<file path="config.mk">
export PLATFORM = asap7
export DESIGN_NAME = terminal_request_encoder
export DESIGN_NICKNAME = d
export VERILOG_FILES = /design/src/rtl/terminal_request_encoder.sv
export SDC_FILE = /design/constraint.sdc
export NUM_CORES = 1
export LEC_CHECK = 0
export ABC_AREA = 1
export BUFFER_PORTS_ARGS = -buffer_cell BUFx4_ASAP7_75t_R
export CELL_PAD_IN_SITES_DETAIL_PLACEMENT = 0
export CELL_PAD_IN_SITES_GLOBAL_PLACEMENT = 1
export CORE_UTILIZATION = 46
export CORNER = WC
export CTS_CLUSTER_SIZE = 20
export DETAILED_ROUTE_END_ITERATION = 16
export GPL_TIMING_DRIVEN = 1
export HOLD_SLACK_MARGIN = 8.0
export PLACE_DENSITY_LB_ADDON = 0.1
export SETUP_SLACK_MARGIN = 2.0
export SLEW_MARGIN = 30
export SYNTH_ARGS = -nofsm -noshare
export SYNTH_HDL_FRONTEND = slang
export SYNTH_SLANG_ARGS = --single-unit
</file>
<file path="constraint.sdc">
# times in ps, capacitances in fF
create_clock -name CLK -period 475 [get_ports CLK]
set_clock_uncertainty 10 [all_clocks]
set_input_delay 95 -clock CLK [delete_from_list [all_inputs] [get_ports CLK]]
set_output_delay 95 -clock CLK [all_outputs]
set_load 0.5 [all_outputs]
</file>
<file path="src/rtl/terminal_request_encoder.sv">
// terminal_request_encoder
// Turns a debounced SEND pushbutton press into a timed request on one of two
// terminal ports. Each press samples the switches once (LOAD), presents the
// request for HOLD_CYCLES cycles (HOLD) and then waits for the button to be
// released (WAIT_REL) before another press is accepted.
//
// Optional build macro: AUTO_CLEAR_EN. When defined, the request word HHx of
// the expiring terminal is cleared when its hold expires. When undefined, HHx
// keeps the last loaded word until that terminal is loaded again or reset.
//
// Handshake: VALIDx high means HHx/Bx carry a live request. There is no
// ready; the request is presented for exactly HOLD_CYCLES cycles and is not
// extended or queued. The FSM state is visible on state_dbg.
module terminal_request_encoder #(
  parameter int unsigned DEB_CYCLES  = 4,
  parameter int unsigned HOLD_CYCLES = 8
) (
  input  logic       CLK,
  input  logic       RST_N,
  input  logic [2:0] SW_PROF,
  input  logic       SW_FUNC,
  input  logic [1:0] SW_OPT,
  input  logic       SW_TERM,
  input  logic       SEND_N,
  output logic [3:0] HH0,
  output logic [3:0] HH1,
  output logic [1:0] B0,
  output logic [1:0] B1,
  output logic       VALID0,
  output logic       VALID1,
  output logic       BUSY,
  output logic [1:0] state_dbg
);

  typedef enum logic [1:0] {
    IDLE     = 2'd0,
    LOAD     = 2'd1,
    HOLD     = 2'd2,
    WAIT_REL = 2'd3
  } state_t;

  localparam logic [15:0] DEB_LAST  = 16'(DEB_CYCLES - 1);
  localparam logic [15:0] HOLD_LAST = 16'(HOLD_CYCLES - 1);

  state_t      state_q;
  state_t      state_d;
  logic        sync1;
  logic        sync2;
  logic [1:0]  flush_cnt;
  logic        stable;
  logic [15:0] deb_cnt;
  logic        armed;
  logic        press;
  logic [15:0] hold_cnt;
  logic        load_en;
  logic        expire;

  // Two-flop synchronizer for the asynchronous button; idles released (1).
  always_ff @(posedge CLK) begin
    if (!RST_N) begin
      sync1 <= 1'b1;
      sync2 <= 1'b1;
    end else begin
      sync1 <= SEND_N;
      sync2 <= sync1;
    end
  end

  // Counts the cycles until the synchronizer holds a real sample after reset.
  always_ff @(posedge CLK) begin
    if (!RST_N) begin
      flush_cnt <= 2'd0;
    end else if (flush_cnt != 2'd2) begin
      flush_cnt <= flush_cnt + 2'd1;
    end
  end

  // Debounce: the stable level follows sync2 only after DEB_CYCLES consecutive
  // differing samples. A press is flagged on an accepted 1->0 change, but only
  // once a genuine released level has been seen since reset, so a button held
  // through reset does not fire until it is released and pressed again.
  always_ff @(posedge CLK) begin
    if (!RST_N) begin
      stable  <= 1'b1;
      deb_cnt <= 16'd0;
      armed   <= 1'b0;
      press   <= 1'b0;
    end else begin
      press <= 1'b0;
      if (sync2 == stable) begin
        deb_cnt <= 16'd0;
      end else if (deb_cnt >= DEB_LAST) begin
        stable  <= sync2;
        deb_cnt <= 16'd0;
        press   <= stable & armed;
      end else begin
        deb_cnt <= deb_cnt + 16'd1;
      end
      if ((flush_cnt == 2'd2) && stable && sync2) begin
        armed <= 1'b1;
      end
    end
  end

  // FSM state register.
  always_ff @(posedge CLK) begin
    if (!RST_N) begin
      state_q <= IDLE;
    end else begin
      state_q <= state_d;
    end
  end

  // Next-state logic; presses outside IDLE are simply not looked at.
  always_comb begin
    state_d = state_q;
    load_en = 1'b0;
    expire  = 1'b0;
    case (state_q)
      IDLE: begin
        if (press) state_d = LOAD;
      end
      LOAD: begin
        load_en = 1'b1;
        state_d = HOLD;
      end
      HOLD: begin
        if (hold_cnt >= HOLD_LAST) begin
          expire  = 1'b1;
          state_d = WAIT_REL;
        end
      end
      WAIT_REL: begin
        if (stable) state_d = IDLE;
      end
      default: state_d = IDLE;
    endcase
  end

  // Hold timer: cleared on entry to HOLD, counts up and saturates at the limit.
  always_ff @(posedge CLK) begin
    if (!RST_N) begin
      hold_cnt <= 16'd0;
    end else if (load_en) begin
      hold_cnt <= 16'd0;
    end else if ((state_q == HOLD) && (hold_cnt < HOLD_LAST)) begin
      hold_cnt <= hold_cnt + 16'd1;
    end
  end

  // Output registers: load the selected terminal, release on expiry.
  always_ff @(posedge CLK) begin
    if (!RST_N) begin
      HH0    <= 4'b0000;
      HH1    <= 4'b0000;
      B0     <= 2'b11;
      B1     <= 2'b11;
      VALID0 <= 1'b0;
      VALID1 <= 1'b0;
    end else if (load_en) begin
      if (SW_TERM) begin
        HH1    <= {SW_PROF, SW_FUNC};
        B1     <= ~SW_OPT;
        VALID1 <= 1'b1;
      end else begin
        HH0    <= {SW_PROF, SW_FUNC};
        B0     <= ~SW_OPT;
        VALID0 <= 1'b1;
      end
    end else if (expire) begin
`ifdef AUTO_CLEAR_EN
      if (VALID0) HH0 <= 4'b0000;
      if (VALID1) HH1 <= 4'b0000;
`else
      HH0 <= HH0;
      HH1 <= HH1;
`endif
      VALID0 <= 1'b0;
      VALID1 <= 1'b0;
      B0     <= 2'b11;
      B1     <= 2'b11;
    end
  end

  assign BUSY      = (state_q != IDLE);
  assign state_dbg = state_q;

endmodule

</file>
# --- Word level (Yosys, flattened, before mapping) ---
# Cells that the tools add are included.
classes:
  muxes: 17
  magnitude_cmp: 3
  add_sub_neg: 3
  eq_ne: 11
  bitwise: 6
  n_reduce_logical: 15
op_table:
  columns: ["operator", "n"]
  rows:
  - ["$add 16x1->16 const B", 2]
  - ["$ge 16x2->1 const B", 1]
  - ["$ge 16x3->1 const B", 1]
  - ["$lt 16x3->1 const B", 1]
  - ["$mux 2", 8]
  - ["$ne 2x2->1 const B", 6]
  - ["$reduce_and 2->1", 5]
  - ["$mux 1", 8]
  - ["$pmux 2 s4", 1]
  - ["$eq 2x2->1 const B", 3]
  - ["$reduce_or 3->1", 2]
  - ["$not 1->1", 4]
  - ["$reduce_bool 2->1", 2]
  - ["$logic_and 1x1->1", 3]
  - ["$reduce_and 3->1", 1]
  - ["$add 2x1->2 const B", 1]
  - ["$eq 2x1->1 const B", 1]
  - ["$logic_not 2->1", 1]
  - ["$not 2->2", 1]
  - ["$reduce_or 2->1", 1]
  - ["$and 1x1->1", 1]
  - ["$eq 1x1->1", 1]
totals:
  out_inout_bits: 17
  input_bits: 10
  regBits: 55
  elab_cells: 70

# --- Logic depth before layout (Yosys ltp) ---
# Gate-level depths: netlist (run 1).
depth:
  word_depth: 5
  ltp_mapped: 7
  ltp_nobuf: 7

# --- Least setup slack after synthesis (run 1) ---
# No wires, ideal clock.
synth_path:
  path_kind: "reg-to-reg"
  startpoint: "register hold_cnt[0]"
  endpoint: "register B0[0]"
  required_time_ps: 435.0
  synth_period_minus_slack_ps: 368.8
  setup_time_ps: 30.0
  t_arrival_ps: 328.8
  path_stages_with_launch: 8
  path_buffers: 0
  setup_slack_ps: 106.2
  cell_sequence: "DFFHQNx1 NOR2x2 NAND2x2 NAND3x1 OAI21x1 NAND2x1 AOI21x1 NAND2x1"
synth_via:
  elab_chain_cells: 5
synth_lines:
  columns: ["item", "line", "source"]
  rows:
  - ["start: declaration", "54", "logic [15:0] hold_cnt;"]
  - ["start signal: assignment", "147", "hold_cnt <= hold_cnt + 16'd1;"]
  - ["$ge 16x3->1", "128", "if (hold_cnt >= HOLD_LAST) begin"]
  - ["$mux 1", "128", null]
  - ["$mux 1", "119", "case (state_q)"]
  - ["$reduce_bool 2->1 (no source line)", null, null]
  - ["$reduce_and 2->1 (no source line)", null, null]
  - ["end signal: assignment", "167", "B0 <= ~SW_OPT;"]
  - ["end: declaration", "27", "output logic [1:0] B0,"]
# Every way passes these cells.
# A chain may end at the register's enable or synchronous reset.

# --- Worst setup path in the final report (run 1) ---
layout_path:
  startpoint: "register state_q[1], in the netlist state_dbg[1]"
  endpoint: "output port state_dbg[1]"
layout_rtl:
  columns: ["item", "line", "source"]
  rows:
  - ["start: declaration", "45", "state_t state_q;"]
  - ["start signal: assignment", "110", "state_q <= state_d;"]
  - ["end: declaration", "32", "output logic [1:0] state_dbg"]
# No word-level cell between the ends.

==> results_dict.tcl, run 1 <==
set metrics [dict create \
    outcome "finished clean" \
    synth_simple_gate_area_share_pct 26.1 \
    place_hpwl_um 311 \
    drive_gt1_share_pct 27.0 \
    first_iter_violations 15 \
    die_w_um 10.1 \
    synth.cell_area_sq_um 30.5 \
    grt_use_total_pct 5.32 \
    wirelength_um 399 \
    cts_tree "done" \
    cp_top_family "flip-flops" \
    grt_max_degree 20 \
    path_max_fanout 9 \
    clkSinkCount 55 \
    cp_slowest_stage_delay_ps 146 \
    rows 29 \
    clk_root_buffer_cell "BUFx2" \
    fin_util_pct 57.5 \
    crit_cells 2 \
    die_area_sq_um 103 \
    reg2reg_depth 6 \
    synth-seq-cells 55 \
    synth_area_leaders "DFFHQNx1 53%, NAND2x1 7.2%, OA21x2 7.0%, NOR2x1 5.7%, NAND3x1 4.7%" \
    p_leak_nw 475 \
    hold_viol 0 \
    clock_latency_ps 91 \
    synth-compound-area-share_pct 13.4 \
    min_path_type "in2reg" \
    synthAdderAreaFrac_pct 0 \
    endpoint_kind "output port" \
    synthCells 215 \
    clock.fmax_mhz 2250 \
    criticalPathCategory "reg2out" \
    yosysWarnings 1 \
    htree_levels 2 \
    period_needed_ps 444 \
    cts_buffers 5 \
    r2r-start "state_dbg[0]$_SDFFE_PN0P_" \
    diodes 0 \
    synth_comb_area_leader "simple AND/OR/NAND/NOR gates" \
    pin_count 27 \
    synthArstFlopShare_pct 0 \
    required_ps 370 \
    design.core.area_sq_um 63.4 \
    peakVddDrop_mv 1.68 \
    cts.clk_slew.worst_paths_ps 82 \
    final_nets 268 \
    synth_xor_xnor_area_share_pct 1.58 \
    m2_length_um 176 \
    via_count 1731 \
    drc 0 \
    worst-path-buf-inv 2 \
    path_cells "INVx1 > BUFx4" \
    period_share_pct 93.5 \
    ys_top_cells_by_count "55 x DFFHQNx1, 30 x INVx1, 25 x NAND2x1, 21 x OA21x2, 20 x NOR2x1" \
    min_to "sync2$_SDFF_PN1_" \
    dr_wl_m3_um 182 \
    whs_path_depth 2 \
    fin_setup_tns_ps 0 \
    postRouteAntennaNets 0 \
    overflow 0 \
    power_density_nw_per_um2 6400 \
    wl_per_cell_um 1.26 \
    cp_slowest_cell "DFFHQNx1" \
    gp_congestion 0.506 \
    grt_pass1_vias 1685 \
    ys_seq_area_share_pct 52.7 \
    die_h_um 10.1 \
    final_max_slew_viol_count 0 \
    worst_pin_slew_ps 152 \
    vias_per_cell 5.46 \
    min-delay-start "RST_N" \
    grt_setup_unrepaired "false" \
    grt_pass1_wl_um 691 \
    r2r-end "B1[1]$_SDFFE_PN1P_" \
    synth_cell_type_count 23 \
    cts_setup_buffers 0 \
    p_total_mw 0.233 \
    start_kind "flop" \
    yosysMostFrequentCell "DFFHQNx1" \
    ff2ff_setup_slack_ps 76 \
    worstPathArrival_ps 339 \
    drv_cap 0 \
    setup_viol 0 \
    synth.avg_cell_area_sq_um 0.142 \
    clk_path_buf_depth 2 \
    initial_core_util_pct 48.0 \
    firstDrtPassIters 2 \
    port_buffers 26 \
    slew_headroom_pct 52.6 \
    cts.repair.resized 0 \
    yosysTopAreaCellShare_pct 52.7 \
    holdBufCountCts 0 \
    wl_m4_um 22 \
    syn2layout_area_growth_pct 19.8 \
    synth_top_area_cell "DFFHQNx1" \
    synth-main-ff-cell "DFFHQNx1" \
]
-- flip-flops by register name, summed over array words and instances (netlist names), 2 cells and up --
name and cells:
HH0 4, state_dbg 2, B1 2, hold_cnt 16, deb_cnt 16, flush_cnt 2, HH1 4, B0 2
-- final cells by class --
class	count	area, sq um
tie cells	14	0.612
multi-input cells	121	12.5
clock inverters	2	0.467
well taps	58	1.69
fillers	348	26.9
clock buffers	6	0.802
flip-flops and latches	55	16.0
repair buffers	28	2.87
inverters	33	1.50
-- through the flow --
| stage | area (sq um) | hold WS, ps | cells | worst slack, ps |
|---|---|---|---|---|
| after CTS | 36.5 | 14.4 | 317 | 24.7 |
| final | 36.5 | 18.4 | 317 | 30.6 |
| after detailed placement | 35.2 | 62.4 | 309 | 81.9 |
| after floorplan | 31.0 | 57.4 | 228 | 106 |
| after global placement | 35.2 | 63.1 | 309 | 84.6 |
| after global routing | 36.5 | 13.0 | 317 | 11.4 |
-- metal layers --
| layer | vias to the layer above | part of all wire [%] | GRT usage, % |
|---|---|---|---|
| M1 | 746 | - | - |
| M5 | 0 | 4.5 | 2.24 |
| M3 | 50 | 46 | 10.2 |
| M7 | - | 0 | 0 |
| M6 | 0 | 0 | 0 |
| M2 | 912 | 44 | 11.5 |
| M4 | 23 | 5.5 | 2.15 |
-- cell families (layout without fill, tap and decap cells) --
| logic type | Yosys count | in the layout |
|---|---|---|
| XOR/XNOR | 3 | 3 |
| flip-flops | 55 | 55 |
| AO/OA/AOI/OAI | 38 | 38 |
| buffers and inverters | 38 | 69 |
| AND/OR/NAND/NOR | 80 | 80 |
| other | 1 | 14 |
-- placed cells by master, fill, tap and decap left out, types with 4 or more instances in the layout --
master,Yosys,final
AND3x1,9,9
AOI21x1,11,11
BUFx2,4,6
BUFx4,0,26
DFFHQNx1,55,55
INVx1,30,30
NAND2x1,25,25
NAND3x1,9,9
NOR2x1,20,20
OA21x2,21,21
OAI21x1,4,4
OR3x1,6,6
TIELOx1,1,14
-- worst max-delay path by stage --
stage	end	slack, ps	start
2_1_floorplan	B0[0]$_SDFFE_PN1P_	106	hold_cnt[0]$_SDFFE_PP0P_
3_3_place_gp	B0[1]$_SDFFE_PN1P_	85	state_dbg[0]$_SDFFE_PN0P_
3_5_place_dp	B1[1]$_SDFFE_PN1P_	82	state_dbg[0]$_SDFFE_PN0P_
4_1_cts	state_dbg[1]	25	state_dbg[1]$_SDFFE_PN0P_
5_1_grt	state_dbg[1]	11	state_dbg[1]$_SDFFE_PN0P_
6_report	state_dbg[1]	31	state_dbg[1]$_SDFFE_PN0P_
-- report_power, final --
part           switching [mW]  internal [mW]  total, mW
logic                  0.0199         0.0241     0.0443
registers             0.00538          0.118      0.124
clock network          0.0368         0.0284     0.0652
Note: power is estimated with default switching activity, not from simulation.
==> run 2: changes to the inputs <==
--- a/config.mk
+++ b/config.mk
@@ -6,13 +6,13 @@
 export NUM_CORES = 1
 export LEC_CHECK = 0
 export ABC_AREA = 1
-export BUFFER_PORTS_ARGS = -buffer_cell BUFx4_ASAP7_75t_R
 export CELL_PAD_IN_SITES_DETAIL_PLACEMENT = 0
 export CELL_PAD_IN_SITES_GLOBAL_PLACEMENT = 1
-export CORE_UTILIZATION = 46
+export CORE_UTILIZATION = 41
 export CORNER = WC
 export CTS_CLUSTER_SIZE = 20
 export DETAILED_ROUTE_END_ITERATION = 16
+export DONT_BUFFER_PORTS = 1
 export GPL_TIMING_DRIVEN = 1
 export HOLD_SLACK_MARGIN = 8.0
 export PLACE_DENSITY_LB_ADDON = 0.1
@@ -21,3 +21,4 @@
 export SYNTH_ARGS = -nofsm -noshare
 export SYNTH_HDL_FRONTEND = slang
 export SYNTH_SLANG_ARGS = --single-unit
+export TNS_END_PERCENT = 5
==> run 2 against run 1 <==
Net effect: wire length is 5.8% higher; critical path depth is 5 higher; combinational power shrank 21%; sequential share of layout area rose by 3.4 points; sequential power hardly changed; sequential cell count is the same; clock power is 30% lower; worst setup slack improved by 36 ps; via count fell by 2.7%; critical path type is now reg2reg; largest power group unchanged.
==> results_dict.tcl, run 2 (synthesized netlist as in run 1, its figures left out) <==
set metrics [dict create \
    m2_length_um 157 \
    clock.fmax_mhz 2450 \
    cp_slowest_stage_delay_ps 125 \
    outcome "finished clean" \
    clk_path_buf_depth 2 \
    slew_headroom_pct 54.4 \
    design_area_sq_um 33.9 \
    min_path_type "in2reg" \
    dr_wl_m3_um 215 \
    period_share_pct 85.9 \
    path_cells "NOR2x2 > NAND2x2 > NAND3x1 > OAI21x1 > NAND2x1 > AOI21x1 > NAND2x1" \
    diodes 0 \
    clk_root_buffer_cell "BUFx2" \
    p_leak_nw 392 \
    overflow 0 \
    die_h_um 10.6 \
    hold_viol 0 \
    grt_pass1_vias 1723 \
    place_area_sq_um 32.6 \
    drive_gt1_share_pct 20.9 \
    pwr-share-seq_pct 60.5 \
    postRouteAntennaNets 0 \
    final_nets 248 \
    cts_buffers 5 \
    cts.repair.resized 0 \
    die_w_um 10.6 \
    pin_count 27 \
    design.core.area_sq_um 71.9 \
    endpoint_kind "flop" \
    wl_m4_um 28 \
    port_buffers 0 \
    power_frac_comb_pct 17.0 \
    swShare_pct 28.3 \
    htree_levels 2 \
    vias_per_cell 5.59 \
    fin_setup_tns_ps 0 \
    criticalPathCategory "reg2reg" \
    p_int_mw 0.146 \
    top_regs "deb_cnt x16, hold_cnt x16" \
    grt_max_degree 18 \
    cts_tree "done" \
    grt_use_total_pct 5.06 \
    rows 31 \
    path_max_fanout 8 \
    firstDrtPassIters 2 \
    period_needed_ps 408 \
    peakVddDrop_mv 1.49 \
    layout_commonest_cell "DFFHQNx1" \
    p_total_mw 0.204 \
    first_iter_violations 19 \
    wl_per_cell_um 1.40 \
    place_hpwl_um 330 \
    layout_common_cells "55 x DFFHQNx1, 30 x INVx1, 25 x NAND2x1" \
    power.switching_mw 0.0579 \
    die_area_sq_um 113 \
    cp_common_cell "NAND2x1" \
    clkSinkCount 55 \
    clock_latency_ps 89 \
    syn2layout_area_growth_pct 11.2 \
    drv_cap 0 \
    via_count 1684 \
    cp_slowest_cell "DFFHQNx1" \
    power_density_nw_per_um2 6040 \
    clock_power_share_pct 22.5 \
    cts_setup_buffers 0 \
    setup_viol 0 \
    cts.clk_slew.worst_paths_ps 78 \
    worst_pin_slew_ps 146 \
    grt_setup_unrepaired "false" \
    start_kind "flop" \
    wirelength_um 422 \
    gp_congestion 0.517 \
    worstPathArrival_ps 464 \
    drc 0 \
    initial_core_util_pct 42.4 \
    hold_slack_ps 21.3 \
    grt_pass1_wl_um 726 \
    required_ps 531 \
    final_max_slew_viol_count 0 \
]
run 2: area by class of cell:
class	instances	area, sq um
well taps	62	1.81
multi-input cells	121	12.5
clock inverters	2	0.394
fillers	370	38.0
flip-flops and latches	55	16.0
inverters	33	1.50
clock buffers	6	0.437
tie cells	14	0.612
repair buffers	8	0.583
run 2: worst paths after layout:
kind                       startpoint                  to  slack (ps)  cells past startpoint
max reg2reg  hold_cnt[0]$_SDFFE_PP0P_  B0[1]$_SDFFE_PN1P_          67                      7
min                             RST_N    sync1$_SDFF_PN1_          21                      2
max          hold_cnt[0]$_SDFFE_PP0P_  B0[1]$_SDFFE_PN1P_          67                      7
min reg2reg          sync1$_SDFF_PN1_    sync2$_SDFF_PN1_          58                      1
run 2: worst max-delay path, delay by kind of cell (launching register included):
family | cells | cell delay, ps
flops | 1 | 124
compound gates | 2 | 84
simple gates | 5 | 165
run 2: what timing repair did:
action / CTS / global route
setup endpoints to repair: 0 / 0
hold buffers: 6 / 0
hold endpoints to repair: 14 / 0
run 2: power by group through the flow:
stage	combinational, mW	clock, mW	sequential, mW
after floorplan	0.0327	0	0.126
after global placement	0.0330	0	0.128
after detailed placement	0.0337	0	0.128
after CTS	0.0350	0.0473	0.124
after global routing	0.0367	0.0495	0.124
final	0.0348	0.0459	0.124
run 2: metrics by stage:
step | worst slack [ps] | std cells | utilization, %
2_1_floorplan | 106 | 228 | -
3_3_place_gp | 92.9 | 287 | 45.4
3_5_place_dp | 77.1 | 287 | 45.4
4_1_cts | 61.7 | 301 | 47.1
5_1_grt | 47.5 | 301 | 47.1
6_report | 66.9 | 301 | 47.1
run 2: per-layer routing:
| metal | share of wire (%) | up-vias | track usage [%] |
|---|---|---|---|
| M5 | 4.5 | 0 | 1.81 |
| M1 | - | 706 | - |
| M4 | 6.6 | 27 | 1.92 |
| M7 | 0 | - | 0 |
| M6 | 0 | 0 | 0 |
| M2 | 37 | 889 | 9.73 |
| M3 | 51 | 62 | 11.0 |
==> run 3: changes to the inputs <==
--- a/config.mk
+++ b/config.mk
@@ -8,7 +8,7 @@
 export ABC_AREA = 1
 export CELL_PAD_IN_SITES_DETAIL_PLACEMENT = 0
 export CELL_PAD_IN_SITES_GLOBAL_PLACEMENT = 1
-export CORE_UTILIZATION = 41
+export CORE_UTILIZATION = 40
 export CORNER = WC
 export CTS_CLUSTER_SIZE = 20
 export DETAILED_ROUTE_END_ITERATION = 16
@@ -16,6 +16,7 @@
 export GPL_TIMING_DRIVEN = 1
 export HOLD_SLACK_MARGIN = 8.0
 export PLACE_DENSITY_LB_ADDON = 0.1
+export REMOVE_ABC_BUFFERS = 1
 export SETUP_SLACK_MARGIN = 2.0
 export SLEW_MARGIN = 30
 export SYNTH_ARGS = -nofsm -noshare
==> run 3 against run 2 <==
Net effect: design area fell by 0.34%; cell count increased by 0.66%; worst setup slack got worse by 2.5 ps; wire length decreased by 2.6%; largest power group unchanged.
==> results_dict.tcl, run 3 (synthesized netlist as in run 1, its figures left out) <==
set metrics [dict create \
    outcome "finished clean" \
    vias_per_cell 5.33 \
    top_regs "deb_cnt x16, hold_cnt x16" \
    dp_slack_ps 80.8 \
    final_nets 248 \
    drc 0 \
    diodes 0 \
    drive_gt1_share_pct 20.9 \
    fin_setup_tns_ps 0 \
    port_buffers 0 \
    cts_setup_buffers 0 \
    drv_cap 0 \
    wl_per_cell_um 1.36 \
    endpoint_kind "flop" \
    grt_use_total_pct 4.82 \
    htree_levels 2 \
    critPathLaunch "hold_cnt[0]$_SDFFE_PP0P_" \
    via_count 1616 \
    initial_core_util_pct 40.5 \
    crit_end "B0[1]$_SDFFE_PN1P_" \
    place_hpwl_um 329 \
    firstDrtPassIters 3 \
    worst_pin_slew_ps 153 \
    grt_max_degree 17 \
    period_needed_ps 411 \
    hold_viol 0 \
    grt_pass1_wl_um 697 \
    clk_path_buf_depth 2 \
    overflow 0 \
    layout_commonest_cell "DFFHQNx1" \
    grt_setup_unrepaired "false" \
    cts.clk_slew.worst_paths_ps 73 \
    reg2reg_depth 7 \
    r2r-start "hold_cnt[0]$_SDFFE_PP0P_" \
    final_max_slew_viol_count 0 \
    cts_tree "done" \
    layout_common_cells "55 x DFFHQNx1, 30 x INVx1, 25 x NAND2x1" \
    die_h_um 10.7 \
    required_ps 529 \
    grt_pass1_vias 1676 \
    design_area_sq_um 33.8 \
    clkSinkCount 55 \
    peakVddDrop_mv 1.26 \
    power_density_nw_per_um2 6050 \
    first_iter_violations 19 \
    die_w_um 10.7 \
    design.core.area_sq_um 75.1 \
    worstPathArrival_ps 464 \
    setup_viol 0 \
    period_share_pct 86.4 \
    postRouteAntennaNets 0 \
    cts_buffers 5 \
    worst_slack_ps 64.4 \
    ff2ff_setup_slack_ps 64 \
    wirelength_um 411 \
    die_area_sq_um 115 \
    min_path_type "in2reg" \
    holdBufCountCts 6 \
    p_leak_nw 393 \
    pin_count 27 \
    fin_util_pct 44.9 \
    gp_congestion 0.512 \
    slew_headroom_pct 52.3 \
    criticalPathCategory "reg2reg" \
    r2r-end "B0[1]$_SDFFE_PN1P_" \
    clk_root_buffer_cell "BUFx2" \
    start_kind "flop" \
    p_total_mw 0.204 \
    cts.repair.resized 0 \
    place_area_sq_um 32.7 \
    path_max_fanout 8 \
    rows 32 \
    clock_latency_ps 88 \
    clock.fmax_mhz 2440 \
    syn2layout_area_growth_pct 10.8 \
]
-- run 3: cell count changes in the layout (fill, tap and decap cells not counted) --
cell	previous run	this run
CKINVDCx5p33	1	0
INVx3	2	1
INVx5	0	1
BUFx4f	0	1
-- run 3: worst min path at each step --
| stage | slack, ps | from | end | cells after the start |
|---|---|---|---|---|
| finish | 22 | SEND_N | sync1$_SDFF_PN1_ | 2 |
| floorplan | 57 | sync1$_SDFF_PN1_ | sync2$_SDFF_PN1_ | 1 |
| global placement | 58 | sync1$_SDFF_PN1_ | sync2$_SDFF_PN1_ | 1 |
| CTS | 18 | SEND_N | sync1$_SDFF_PN1_ | 2 |
| global route | 11 | SEND_N | sync1$_SDFF_PN1_ | 2 |
| detailed placement | 58 | sync1$_SDFF_PN1_ | sync2$_SDFF_PN1_ | 1 |
-- run 3: area by class of cell --
class / count / area, sq um
Clock inverter: 1 / 0.102
Timing Repair Buffer: 8 / 0.583
Inverter: 33 / 1.50
Sequential cell: 55 / 16.0
Multi-Input combinational cell: 121 / 12.5
Tie cell: 14 / 0.612
Fill cell: 400 / 41.4
Clock buffer: 7 / 0.554
Tap cell: 64 / 1.87
-- run 3: worst max-delay path, cell delays in order, from the launching register on --
cell and delay (ps):
DFFHQNx1 124, NOR2x2 34, NAND2x2 24, NAND3x1 38
OAI21x1 61, NAND2x1 50, AOI21x1 23, NAND2x1 19
-- run 3: through the flow --
step	instances	hold WS (ps)
2_1_floorplan	223	56.8
3_3_place_gp	289	58.2
3_5_place_dp	289	58.1
4_1_cts	303	18.1
5_1_grt	303	11.1
6_report	303	21.6
-- run 3: power breakdown --
group,internal (mW),leakage [nW],switching [mW]
Clock,0.0143,9.31,0.0318
Combinational,0.0156,230,0.0186
Sequential,0.118,154,0.00544
Total,0.148,393,0.0559
-- run 3: layer usage --
| metal | up-vias | wire (um) | share of wire (%) | global-route usage, % |
|---|---|---|---|---|
| M3 | 53 | 201 | 49 | 10.0 |
| M4 | 16 | 44 | 11 | 2.56 |
| M6 | 0 | 0 | 0 | 0 |
| M7 | - | 0 | 0 | 0 |
| M2 | 841 | 152 | 37 | 9.28 |
| M1 | 706 | - | - | - |
| M5 | 0 | 13 | 3.2 | 1.69 |
